**src/rtl/mmio_responder.sv**
```systemverilog
// MMIO target beside data BRAM: UART TX/RX FIFOs, cycle counter, retired-instruction counter.
// Build option: define MMIO_OVERFLOW_STATUS_EN for a sticky TX-overflow flag in STATUS bit2.
module mmio_responder #(
  parameter int unsigned FIFO_DEPTH = 8,
  parameter logic [31:0] BASE_ADR   = 32'h8000_0000
) (
  input  logic        clk,
  input  logic        reset,
  input  logic [31:0] mem_adr,
  input  logic [31:0] mem_wdata,
  input  logic [3:0]  wea,
  input  logic        instr_valid,
  output logic [31:0] dout,
  output logic        mmio_hit,
  output logic [7:0]  uart_tx_data,
  output logic        uart_tx_valid,
  input  logic        uart_tx_ready,
  input  logic [7:0]  uart_rx_data,
  input  logic        uart_rx_valid,
  output logic        uart_rx_ready
);

  localparam int unsigned AW = $clog2(FIFO_DEPTH);
  localparam logic [29:0] BASE_W = BASE_ADR[31:2];
  localparam logic [AW:0] PTR_ONE = (AW+1)'(1);

  // Address decode
  logic [29:0] word_off;
  logic        sel_status, sel_rx, sel_tx, sel_cycle, sel_instr, sel_cnt_rst;
  logic        reg_match, is_read;

  // FIFO state
  logic [7:0]  tx_mem [FIFO_DEPTH];
  logic [7:0]  rx_mem [FIFO_DEPTH];
  logic [AW:0] tx_wr_ptr, tx_rd_ptr, rx_wr_ptr, rx_rd_ptr;
  logic        tx_full, tx_empty, rx_full, rx_empty;
  logic        tx_push_req, tx_push, tx_pop, rx_push, rx_pop;
  logic [7:0]  rx_head;

  // Counters and read path
  logic [31:0] cycle_cnt, instr_cnt;
  logic        cnt_rst;
  logic        ovf_bit;
  logic [31:0] status_word, rd_data;

  // Unused address/data bits, gathered so the intent is explicit.
  logic unused_bits;
  assign unused_bits = ^{mem_adr[1:0], mem_wdata[31:8]};

  assign word_off = mem_adr[31:2] - BASE_W;
  assign is_read  = (wea == 4'b0000);

  always_comb begin
    // NOTE: every signal written here gets a default first, so no path can infer a latch.
    sel_status  = 1'b0;
    sel_rx      = 1'b0;
    sel_tx      = 1'b0;
    sel_cycle   = 1'b0;
    sel_instr   = 1'b0;
    sel_cnt_rst = 1'b0;
    case (word_off)
      30'h0:   sel_status  = 1'b1;
      30'h1:   sel_rx      = 1'b1;
      30'h2:   sel_tx      = 1'b1;
      30'h4:   sel_cycle   = 1'b1;
      30'h5:   sel_instr   = 1'b1;
      30'h6:   sel_cnt_rst = 1'b1;
      default: ;
    endcase
  end

  assign reg_match = sel_status | sel_rx | sel_tx | sel_cycle | sel_instr | sel_cnt_rst;

  // Full when pointers differ only in the wrap bit; empty when identical.
  assign tx_empty = (tx_wr_ptr == tx_rd_ptr);
  assign rx_empty = (rx_wr_ptr == rx_rd_ptr);
  assign tx_full  = (tx_wr_ptr[AW] != tx_rd_ptr[AW]) && (tx_wr_ptr[AW-1:0] == tx_rd_ptr[AW-1:0]);
  assign rx_full  = (rx_wr_ptr[AW] != rx_rd_ptr[AW]) && (rx_wr_ptr[AW-1:0] == rx_rd_ptr[AW-1:0]);

  assign uart_tx_valid = ~tx_empty;
  assign uart_rx_ready = ~rx_full;
  assign uart_tx_data  = tx_mem[tx_rd_ptr[AW-1:0]];
  assign rx_head       = rx_mem[rx_rd_ptr[AW-1:0]];

  // A same-cycle pop frees the slot, so a push into a full TX FIFO still lands.
  assign tx_pop      = ~tx_empty & uart_tx_ready;
  assign tx_push_req = sel_tx & wea[0];
  assign tx_push     = tx_push_req & (~tx_full | tx_pop);
  assign rx_push     = uart_rx_valid & ~rx_full;
  assign rx_pop      = sel_rx & is_read & ~rx_empty;
  assign cnt_rst     = sel_cnt_rst & (|wea);

`ifdef MMIO_OVERFLOW_STATUS_EN
  logic tx_ovf;
  logic tx_overflow, ovf_clr;

  assign tx_overflow = tx_push_req & tx_full & ~tx_pop;
  assign ovf_clr     = sel_status & wea[0] & mem_wdata[2];

  always_ff @(posedge clk or posedge reset) begin
    if (reset)            tx_ovf <= 1'b0;
    else if (tx_overflow) tx_ovf <= 1'b1;
    else if (ovf_clr)     tx_ovf <= 1'b0;
  end

  assign ovf_bit = tx_ovf;
`else
  assign ovf_bit = 1'b0;
`endif

  assign status_word = {29'd0, ovf_bit, ~rx_empty, ~tx_full};

  always_comb begin
    rd_data = '0;
    if (sel_status)           rd_data = status_word;
    if (sel_rx && !rx_empty)  rd_data = {24'd0, rx_head};
    if (sel_cycle)            rd_data = cycle_cnt;
    if (sel_instr)            rd_data = instr_cnt;
  end

  // NOTE: FIFO storage has no reset; the pointers alone decide which entries are valid.
  always_ff @(posedge clk) begin
    if (tx_push) tx_mem[tx_wr_ptr[AW-1:0]] <= mem_wdata[7:0];
    if (rx_push) rx_mem[rx_wr_ptr[AW-1:0]] <= uart_rx_data;
  end

  // NOTE: sequential state uses non-blocking assignments so every register samples pre-edge values.
  always_ff @(posedge clk or posedge reset) begin
    if (reset) begin
      tx_wr_ptr <= '0;
      tx_rd_ptr <= '0;
      rx_wr_ptr <= '0;
      rx_rd_ptr <= '0;
    end else begin
      if (tx_push) tx_wr_ptr <= tx_wr_ptr + PTR_ONE;
      if (tx_pop)  tx_rd_ptr <= tx_rd_ptr + PTR_ONE;
      if (rx_push) rx_wr_ptr <= rx_wr_ptr + PTR_ONE;
      if (rx_pop)  rx_rd_ptr <= rx_rd_ptr + PTR_ONE;
    end
  end

  // Counter reset takes priority over the increment of the same cycle.
  always_ff @(posedge clk or posedge reset) begin
    if (reset) begin
      cycle_cnt <= '0;
      instr_cnt <= '0;
    end else if (cnt_rst) begin
      cycle_cnt <= '0;
      instr_cnt <= '0;
    end else begin
      cycle_cnt <= cycle_cnt + 32'd1;
      instr_cnt <= instr_cnt + {31'd0, instr_valid};
    end
  end

  // Registered response: data for a read in cycle N appears in cycle N+1.
  always_ff @(posedge clk or posedge reset) begin
    if (reset) begin
      dout     <= '0;
      mmio_hit <= 1'b0;
    end else begin
      mmio_hit <= is_read & reg_match;
      dout     <= (is_read & reg_match) ? rd_data : '0;
    end
  end

endmodule

```
**config.mk**
```make
export PLATFORM = ihp-sg13g2
export DESIGN_NAME = mmio_responder
export DESIGN_NICKNAME = d
export VERILOG_FILES = /design/src/rtl/mmio_responder.sv
export SDC_FILE = /design/constraint.sdc
export NUM_CORES = 1
export LEC_CHECK = 0
export BUFFER_PORTS_ARGS = -buffer_cell sg13g2_buf_4
export CAP_MARGIN = 30
export CORE_MARGIN = 24
export CORE_UTILIZATION = 53
export CTS_CLUSTER_SIZE = 5
export DETAILED_ROUTE_END_ITERATION = 10
export PLACE_DENSITY = 0.85
export SYNTH_ARGS = -nofsm -noshare
export SYNTH_HDL_FRONTEND = slang
export SYNTH_SLANG_ARGS = --single-unit
```
**constraint.sdc**
```tcl
create_clock -name clk -period 2.36 [get_ports clk]
set_input_delay 0.236 -clock clk [delete_from_list [all_inputs] [get_ports clk]]
set_output_delay 0.236 -clock clk [all_outputs]
set_load 0.01 [all_outputs]
```
After elaboration in Yosys (flattened, before gate mapping)
Memory sizes are Yosys's and may differ from the RTL's.
Index checks and enable logic that the tools add are counted.
{"block": "word_totals", "ff_bits": 113, "memories": 2, "ramBits": 128, "wordCells": 70, "inputBits": 81}
{"block": "classes", "muxes": 17, "reduce_logical": 7, "bitwise_logic": 18, "eq_ne": 11, "add_sub_neg": 7}
{"memory": "rx_mem", "depth": 8, "word_bits": 8, "read_ports": 1, "rd_clocked_by_memory_dff": 0, "wr": 1, "line": "34", "text": "logic [7:0] rx_mem [FIFO_DEPTH];"}
{"memory": "tx_mem", "depth": 8, "word_bits": 8, "read_ports": 1, "rd_clocked_by_memory_dff": 0, "wr": 1, "line": "33", "text": "logic [7:0] tx_mem [FIFO_DEPTH];"}
{"op": "$mux 32", "n": 6}
{"op": "$eq 30x3->1 const B", "n": 3}
{"op": "$add 32x1->32", "n": 1}
{"op": "$add 32x1->32 const B", "n": 1}
{"op": "$eq 30x1->1 const B", "n": 1}
{"op": "$eq 30x2->1 const B", "n": 1}
{"op": "$logic_not 30->1", "n": 1}
{"op": "$sub 30x30->30 const B", "n": 1}
{"op": "$add 4x1->4 const B", "n": 4}
{"op": "$mux 1", "n": 10}
{"op": "$and 1x1->1", "n": 8}
{"op": "$eq 4x4->1", "n": 2}
{"op": "$eq 3x3->1", "n": 2}
{"op": "$or 1x1->1", "n": 6}
{"op": "$logic_not 4->1", "n": 1}
{"op": "$not 1->1", "n": 4}
{"op": "$reduce_or 4->1", "n": 1}
{"op": "$logic_and 1x1->1", "n": 3}
{"op": "$mux 2", "n": 1}
{"op": "$ne 1x1->1", "n": 2}
{"op": "$logic_not 1->1", "n": 1}

Longest topological paths before layout
Gate-level depths: netlist of the first run.
{"block": "logic_depth", "word_depth": 10, "ltp_mapped": 9, "ltp_nobuf": 5}

Worst setup path before layout of the first run
No wires, ideal clock.
{"block": "synth_timing", "path_type": "in2reg", "start": "input port mem_adr[22]", "end": "memory tx_mem[3][0]", "path_buffers": 2, "arrival_time_ns": 1.202, "setup_slack_ns": 1.036, "setup_ns": 0.122, "cell_stages": 7, "t_required_ns": 2.238, "cell_sequence": "nor4_2 > nand4_1 > nor3_2 > buf_8 > and4_1 > buf_8 > mux2_1"}
{"block": "synth_between", "elab_chain_len": 7}
{"element": "start: declaration", "line": "9", "text": "input logic [31:0] mem_adr,"}
{"element": "$sub 30x30->30", "line": "50", "text": "assign word_off = mem_adr[31:2] - BASE_W;"}
{"element": "$eq 30x2->1", "line": "61", "text": "case (word_off)"}
{"element": "$mux 1", "line": "61"}
{"element": "$and 1x1->1", "line": "87", "text": "assign tx_push_req = sel_tx & wea[0];"}
{"element": "$and 1x1->1", "line": "88", "text": "assign tx_push = tx_push_req & (~tx_full | tx_pop);"}
{"element": "$mux 1", "line": "123", "text": "if (tx_push) tx_mem[tx_wr_ptr[AW-1:0]] <= mem_wdata[7:0];"}
{"element": "$mux 1 (implied by the code)", "line": "123"}
{"element": "end: declaration", "line": "33"}
No other way between the ends.

Worst setup path after layout of the first run
{"block": "layout_timing", "start": "register tx_rd_ptr[0]", "end": "output port uart_tx_data[2]"}
{"block": "layout_between", "elab_chain_len": 1}
{"element": "start: declaration", "line": "35", "text": "logic [AW:0] tx_wr_ptr, tx_rd_ptr, rx_wr_ptr, rx_rd_ptr;"}
{"element": "start signal: assignment", "line": "136", "text": "if (tx_pop) tx_rd_ptr <= tx_rd_ptr + PTR_ONE;"}
{"element": "$mem_v2 8x8"}
{"element": "end: declaration", "line": "15", "text": "output logic [7:0] uart_tx_data,"}
No other way between the ends.

==> results of run 1 <==
-- layout make-up --
class,instances,share of cell area (%)
sequential,241,45.3
clock buffer,66,10.7
timing repair buffer,175,7.64
clock inverter,1,0.0209
multi-input combinational,628,32.4
inverter,19,0.404
tie,128,3.57
-- how the worst min path moves through the flow --
stage                     slack [ns]                        to  depth (start not counted)
final                           0.11    instr_cnt[0]$_DFF_PP0_                          3
after global routing            0.09    instr_cnt[0]$_DFF_PP0_                          3
after CTS                       0.08    instr_cnt[0]$_DFF_PP0_                          3
after detailed placement        0.30  tx_wr_ptr[3]$_DFFE_PP0P_                          1
after global placement          0.30  rx_wr_ptr[3]$_DFFE_PP0P_                          1
after floorplan                 0.29  tx_wr_ptr[3]$_DFFE_PP0P_                          1
-- power breakdown --
group / total (µW) / switching (µW) / internal (µW)
logic: 1000 / 384 / 619
clock network: 5190 / 1470 / 3720
registers: 6670 / 269 / 6400
total: 12900 / 2120 / 10700
-- layer usage --
layer	up-vias	routed length (µm)	GRT usage, %
Metal5	-	0	0
Metal4	0	977	0.0351
Metal3	157	15100	11.5
Metal2	3514	20700	20.8
Metal1	4069	-	-
-- logic make-up after synthesis --
kind of cell	count (synthesis)
compound gates	50
xor+xnor	85
buf+inv	110
flops	241
mux	177
other cells	1
simple gates	316
-- through the flow --
step	instance area [µm²]	instances	total power (µW)	utilization (%)	worst slack [ns]
finish	26000	1258	12900	66.2	0.455
global route	26000	1258	13200	66.2	0.340
CTS	26000	1258	12900	66.2	0.415
detailed placement	23300	1191	7700	59.1	0.486
global placement	23300	1191	7630	59.1	0.540
floorplan	22300	1107	7440	-	0.926
-- worst register-to-register path, stage delays in order, from the launching register on --
cell and delay (ns):
dfrbpq_1 0.29, xnor2_1 0.14, nand4_1 0.11, and2_1 0.22
nand4_1 0.71, mux2_1 0.28
-- cells in the final DEF, fill, tap and decap left out, types with 32 or more instances in the layout --
master	instances
a21oi_1	43
xnor2_1	38
mux2_1	145
mux4_1	32
dfrbpq_1	241
buf_4	97
nand3_1	43
nand4_1	39
buf_16	56
tiehi	128
nor2_1	95
nand2_1	39
xor2_1	47
and2_1	35
buf_1	77
-- flip-flops by register name, summed over array words and instances (netlist names) --
register / flops
rx_mem: 64
tx_mem: 64
cycle_cnt: 32
dout: 32
instr_cnt: 32
rx_rd_ptr: 4
rx_wr_ptr: 4
tx_rd_ptr: 4
tx_wr_ptr: 4
mmio_hit: 1
==> run summary, run 1 <==
# DRC -> 0
hold buffers post-CTS -> 0
die width -> 249 µm
gr usage total -> 7.85%
Worst path depth -> 4
CP top delay family -> multiplexers
global-route wire length before repair -> 57.3 mm
number of setup buffers added after CTS -> 0
largest net degree at the start of global routing -> 9
initial cell density of the core -> 54.2%
HP Start -> instr_valid
simple-gate area share of the yosys netlist -> 13.6%
Worst setup endpoint -> uart_tx_data[2]
clock tree buffer depth -> 3
Worst-Margin Slew -> 0.823 ns
vias per cell -> 6.15
Multi-input gate area -> 0.00844 mm²
CTS clk-pin slew, worst paths -> 0.02 ns
Syn. warnings -> 1
main combinational cell family by area after synthesis -> multiplexers
fmax -> 525 MHz
Die Ht -> 249 µm
Syn Inst Count -> 980
input/output buffers -> 97
worst reg2reg path depth -> 5
tap cells -> 0
Synth area leader -> dfrbpq_1
CP required -> 2.12 ns
#FFs+latches synth -> 241
most frequent cell after synthesis -> dfrbpq_1
Buf/Inv on CP -> 2
share of Yosys cell area claimed by the top area cell type -> 55.3%
sequential element share of the synthesized area -> 55.3%
xor/xnor share of the synthesized area -> 5.78%
slowest CP cell -> buf_1
total number of vias -> 7,740
max-fanout violation count -> 0
Num CTS Buffers -> 58
Final nets -> 1,332
WP data arrival -> 1.67 ns
Fin. Hold Viols -> 0
final slew viol count -> 0
DRT iter0 DRCs -> 422
Tmin final -> 1.90 ns
crit-path cells -> buf_1 -> mux4_1 -> mux2_1 -> buf_4
setup repair after global routing missed its margin -> false
Synth Flop Type -> dfrbpq_1
Min-Delay Path Class -> in2reg
clock sinks -> 241
vias in the first global route -> 8,122
max_cap viols -> 0
Reg area -> 0.0118 mm²
H-tree depth -> 3
r2r endpoint -> rx_mem[0][6]$_DFFE_PP_
DIE AREA -> 0.0618 mm²
period utilisation layout -> 80.7%
Compound-Gate Fraction of Synth Area -> 2.13%
Routed WL per cell -> 29.2 µm
Worst setup SP type -> register
routability cong. -> 0.547
status -> completed
FF-to-FF Start -> rx_rd_ptr[1]$_DFFE_PP0P_
mux cell area share after synthesis -> 18.0%
FF-to-FF setup slack -> 0.49 ns
n_diodes -> 0
crit path from -> tx_rd_ptr[0]$_DFFE_PP0P_
Max IR drop VDD -> 6.31 mV
post-cts repair resize count -> 0
setup skew after layout -> 0.0103 ns
initial antenna violation count -> 0
CTS tree -> done
Ports -> 124
mapped cell area -> 0.0213 mm²
DP Wirelength -> 26.5 mm
Finish-stage setup viols -> 0
GRT overflow -> 0
relative slew slack -> 67.2%
Area growth syn-to-layout -> 22.1%
Filler Cell Count -> 1,679
row cnt -> 52
DRT Wirelength -> 36.8 mm
Worst setup EP type -> primary output
PwrDens -> 494 mW/mm²
max incr delay on CP -> 0.41 ns
most frequent cells after synthesis -> dfrbpq_1 (241), mux2_1 (145), nor2_1 (95)
total core area -> 0.0393 mm²
setup_tns -> 0 ns
First-pass DRT Iterations -> 4
Leakage Power -> 1.05 µW
number of routed nets with antenna violations -> 0
Hold Slack -> 0.111 ns
root buffer selected by CTS -> buf_8
syn_area_per_cell -> 21.8 µm²
share of layout cells above drive strength 1 -> 13.7%
worst skew pair latency -> 0.33 ns
Crit Path Category -> reg2out
crit path max fanout -> 8
Synth area leaders -> dfrbpq_1 (55%), mux2_1 (12%), mux4_1 (5.7%), nor2_1 (3.2%), xor2_1 (3.2%)
Netlist cell types -> 31
No activity file was read; power rests on OpenSTA's default activity.
==> run 2: changes to the inputs <==
--- a/config.mk
+++ b/config.mk
@@ -5,13 +5,14 @@
 export SDC_FILE = /design/constraint.sdc
 export NUM_CORES = 1
 export LEC_CHECK = 0
+export ABC_AREA = 1
 export BUFFER_PORTS_ARGS = -buffer_cell sg13g2_buf_4
 export CAP_MARGIN = 30
 export CORE_MARGIN = 24
-export CORE_UTILIZATION = 53
+export CORE_UTILIZATION = 52
 export CTS_CLUSTER_SIZE = 5
 export DETAILED_ROUTE_END_ITERATION = 10
-export PLACE_DENSITY = 0.85
+export PLACE_DENSITY = 0.84
 export SYNTH_ARGS = -nofsm -noshare
 export SYNTH_HDL_FRONTEND = slang
 export SYNTH_SLANG_ARGS = --single-unit
==> constraint.sdc (replaced) <==
create_clock -name clk -period 1.6 [get_ports clk]
set_input_delay 0.16 -clock clk [delete_from_list [all_inputs] [get_ports clk]]
set_output_delay 0.16 -clock clk [all_outputs]
set_load 0.01 [all_outputs]
==> run 2 against run 1 <==
  * The flow now finishes with violations (negative setup slack)
  * Clock-buffer cell count up 5
  * Utilization is 8.4 points higher
  * Combinational power grew 140%
  * Total power rose by 54%
  * Sequential power increased by 46%
  * Final area rose by 5.5%
  * First-iteration DRC count up 100%
  * Global-route usage is 2.5 points higher
  * Largest power group unchanged
==> run summary, run 2 <==
status -> finished, violations left (was completed)
failing checks -> negative setup slack
GRT overflow -> 0 (unchanged)
Hold Slack -> 0.0363 ns (was 0.111 ns)
HP Start -> instr_valid (unchanged)
vias per cell -> 6.44 (was 6.15)
DRT iter0 DRCs -> 865 (was 422)
Die Ht -> 243 µm (was 249 µm)
relative slew slack -> 90.0% (was 67.2%)
Synth area leaders -> dfrbpq_1 (60%), nand2_1 (6.6%), o21ai_1 (6.4%), nor2_1 (4.5%), nor3_1 (3.1%) (was dfrbpq_1 (55%), mux2_1 (12%), mux4_1 (5.7%), nor2_1 (3.2%), xor2_1 (3.2%))
max_cap viols -> 0 (unchanged)
worst reg2reg path depth -> 19 (was 5)
Tmin final -> 2.35 ns
die width -> 243 µm (was 249 µm)
slowest CP cell -> dfrbpq_2 (was buf_1)
number of routed nets with antenna violations -> 0 (unchanged)
Min-Delay Path Class -> in2reg (unchanged)
CP required -> 1.80 ns (was 2.12 ns)
total number of vias -> 10,600 (was 7,740)
WP data arrival -> 2.55 ns (was 1.67 ns)
setup_tns -> -13.82 ns (was 0 ns)
period utilisation layout -> 147%
Worst setup EP type -> register (was primary output)
input/output buffers -> 97 (unchanged)
initial cell density of the core -> 53.6% (was 54.2%)
crit-path cells -> nand2_2 -> nor3_2 -> nand4_1 -> nor3_2 -> buf_1 -> nand4_1 -> buf_2 -> nor3_2 -> nand4_1 -> buf_2 -> nor3_2 -> nand3_1 -> nor3_2 -> nand3_1 -> buf_2 -> nor3_2 -> nand2_2 -> nand2b_2 -> nor2b_2 (was buf_1 -> mux4_1 -> mux2_1 -> buf_4)
hold buffers post-CTS -> 0 (unchanged)
most frequent cells in the layout -> dfrbpq_1 (235), buf_1 (165), nand2_1 (153) (was dfrbpq_1 (241), mux2_1 (145), tiehi (128))
PwrDens -> 723 mW/mm² (was 494 mW/mm²)
crit path max fanout -> 4 (was 8)
H-tree depth -> 3 (unchanged)
root buffer selected by CTS -> buf_8 (unchanged)
routability cong. -> 0.526 (was 0.547)
Routed WL per cell -> 30.3 µm (was 29.2 µm)
setup repair after global routing missed its margin -> true (was false)
Hold EP -> instr_cnt[0]$_DFF_PP0_ (unchanged)
total core area -> 0.0368 mm² (was 0.0393 mm²)
FF-to-FF setup slack -> -0.75 ns (was 0.49 ns)
max incr delay on CP -> 0.19 ns (was 0.41 ns)
max-fanout violation count -> 0 (unchanged)
Max IR drop VDD -> 10.7 mV (was 6.31 mV)
most frequent cell after synthesis -> dfrbpq_1 (unchanged)
worst skew pair latency -> 0.33 ns (about the same)
fmax -> 426 MHz
Util after Layout -> 74.6% (was 66.2%)
Worst-Margin Slew -> 0.252 ns (was 0.823 ns)
Syn. warnings -> 1 (unchanged)
share of layout cells above drive strength 1 -> 23.0% (was 13.7%)
# DRC -> 0 (unchanged)
final worst slack -> -0.746 ns (was 0.455 ns)
Final nets -> 1,717 (was 1,332)
First-pass DRT Iterations -> 5 (was 4)
Netlist cell types -> 29 (was 31)
most common cell after layout, fill and taps aside -> dfrbpq_1 (unchanged)
Hold Path Depth -> 3 (unchanged)
Leakage Power -> 0.852 µW (was 1.05 µW)
DP Wirelength -> 30.0 mm (was 26.5 mm)
Area growth syn-to-layout -> 39.0% (was 22.1%)
n_diodes -> 0 (unchanged)
#FFs+latches synth -> 241 (unchanged)
clock sinks -> 241 (unchanged)
initial antenna violation count -> 0 (unchanged)
vias in the first global route -> 10,200 (was 8,122)
Num CTS Buffers -> 58 (unchanged)
r2r endpoint -> cycle_cnt[31]$_DFF_PP0_ (was rx_mem[0][6]$_DFFE_PP_)
Finish-stage setup viols -> 66 (was 0)
Fin. Hold Viols -> 0 (unchanged)
row cnt -> 50 (was 52)
mapped cell area -> 0.0198 mm² (was 0.0213 mm²)
most numerous cell on the critical path -> nor3_2
sequential element share of the synthesized area -> 59.8% (was 55.3%)
setup skew after layout -> 0.0111 ns (was 0.0103 ns)
Crit Path Category -> reg2reg (was reg2out)
share of Yosys cell area claimed by the top area cell type -> 59.8% (was 55.3%)
Synth area leader -> dfrbpq_1 (unchanged)
Syn Inst Count -> 1,155 (was 980)
Worst setup SP type -> register (unchanged)
CTS tree -> done (unchanged)
crit path from -> cycle_cnt[0]$_DFF_PP0_ (was tx_rd_ptr[0]$_DFFE_PP0P_)
final slew viol count -> 0 (unchanged)
Synth Flop Type -> dfrbpq_1 (unchanged)
FF-to-FF Start -> cycle_cnt[0]$_DFF_PP0_ (was rx_rd_ptr[1]$_DFFE_PP0P_)
CTS clk-pin slew, worst paths -> 0.02 ns (about the same)
gr usage total -> 10.3% (was 7.85%)
DRT Wirelength -> 49.9 mm (was 36.8 mm)
DIE AREA -> 0.0590 mm² (was 0.0618 mm²)
clock tree buffer depth -> 3 (unchanged)
Final Non-Filler Cells -> 1,648 (was 1,258)
tap cells -> 0 (unchanged)
dpl cells -> 1,529 (was 1,191)
largest net degree at the start of global routing -> 9 (unchanged)
Ports -> 124 (unchanged)
global-route wire length before repair -> 71.9 mm (was 57.3 mm)
syn_area_per_cell -> 17.1 µm² (was 21.8 µm²)
most frequent cells after synthesis -> dfrbpq_1 (241), nand2_1 (179), o21ai_1 (140) (was dfrbpq_1 (241), mux2_1 (145), nor2_1 (95))
dpl ws -> -0.551 ns (was 0.486 ns)
## run 2: changes by cell type after synthesis, moves of 32 or more
cell / before / now
mux4_1: 32 / 0
a22oi_1: 0 / 47
xor2_1: 47 / 5
nor3_1: 10 / 67
o21ai_1: 7 / 140
mux2_1: 145 / 17
inv_1: 19 / 102
nand2_1: 39 / 179
## run 2: what timing repair did
item / CTS / global route
setup endpoints to repair: 33 / 185
setup buffers: 65 / 29
resized for setup: 46 / 94
pin swaps: 17 / 23
## run 2: metrics by stage
| stage | area, µm² | power, µW |
|---|---|---|
| finish | 27500 | 19900 |
| global placement | 23700 | 11700 |
| CTS | 27100 | 19700 |
| floorplan | 20700 | 11000 |
| detailed placement | 23700 | 11900 |
| global route | 27500 | 20300 |
## run 2: how the worst max path moves through the flow
stage / endpoint / slack [ns] / cells after the start
3_3_place_gp: instr_cnt[31]$_DFF_PP0_ / -0.46 / 16
4_1_cts: instr_cnt[31]$_DFF_PP0_ / -0.49 / 16
3_5_place_dp: instr_cnt[31]$_DFF_PP0_ / -0.55 / 16
5_1_grt: cycle_cnt[31]$_DFF_PP0_ / -0.96 / 19
2_1_floorplan: cycle_cnt[31]$_DFF_PP0_ / -0.60 / 15
6_report: cycle_cnt[31]$_DFF_PP0_ / -0.75 / 19
## run 2: cell type report
| cell class | count | area (µm²) |
|---|---|---|
| Sequential cell | 241 | 11800 |
| Fill cell | 1363 | 9360 |
| Multi-Input combinational cell | 752 | 7310 |
| Timing Repair Buffer | 353 | 4000 |
| Clock buffer | 71 | 2810 |
| Tie cell | 128 | 929 |
| Inverter | 102 | 595 |
| Clock inverter | 1 | 5.44 |
## run 2: layer usage
layer | wire length [µm] | vias up | track usage, %
Metal1 | - | 4941 | -
Metal2 | 25600 | 4970 | 27.2
Metal3 | 19400 | 694 | 14.3
Metal4 | 4810 | 9 | 1.40
Metal5 | 32 | - | 0
## run 2: report_power, final
part	internal (µW)	switching, µW
combinational	968	1390
sequential	9360	371
clock	5530	2240
total	15900	4010
## run 2: critical path: cells and delay by family (launching register included)
family	cells	cell delay (ns)
simple gates	15	1.59
buf+inv	4	0.43
flops	1	0.19
## run 2: logic make-up after synthesis
| group | share of synthesized area, % |
|---|---|
| buffers and inverters | 4.98 |
| other | 0.0367 |
| muxes | 1.56 |
| AOI/OAI and AO/OA | 12.6 |
| and+or+nand+nor | 19.3 |
| xor gates and xnor gates | 1.69 |
| DFF | 59.8 |
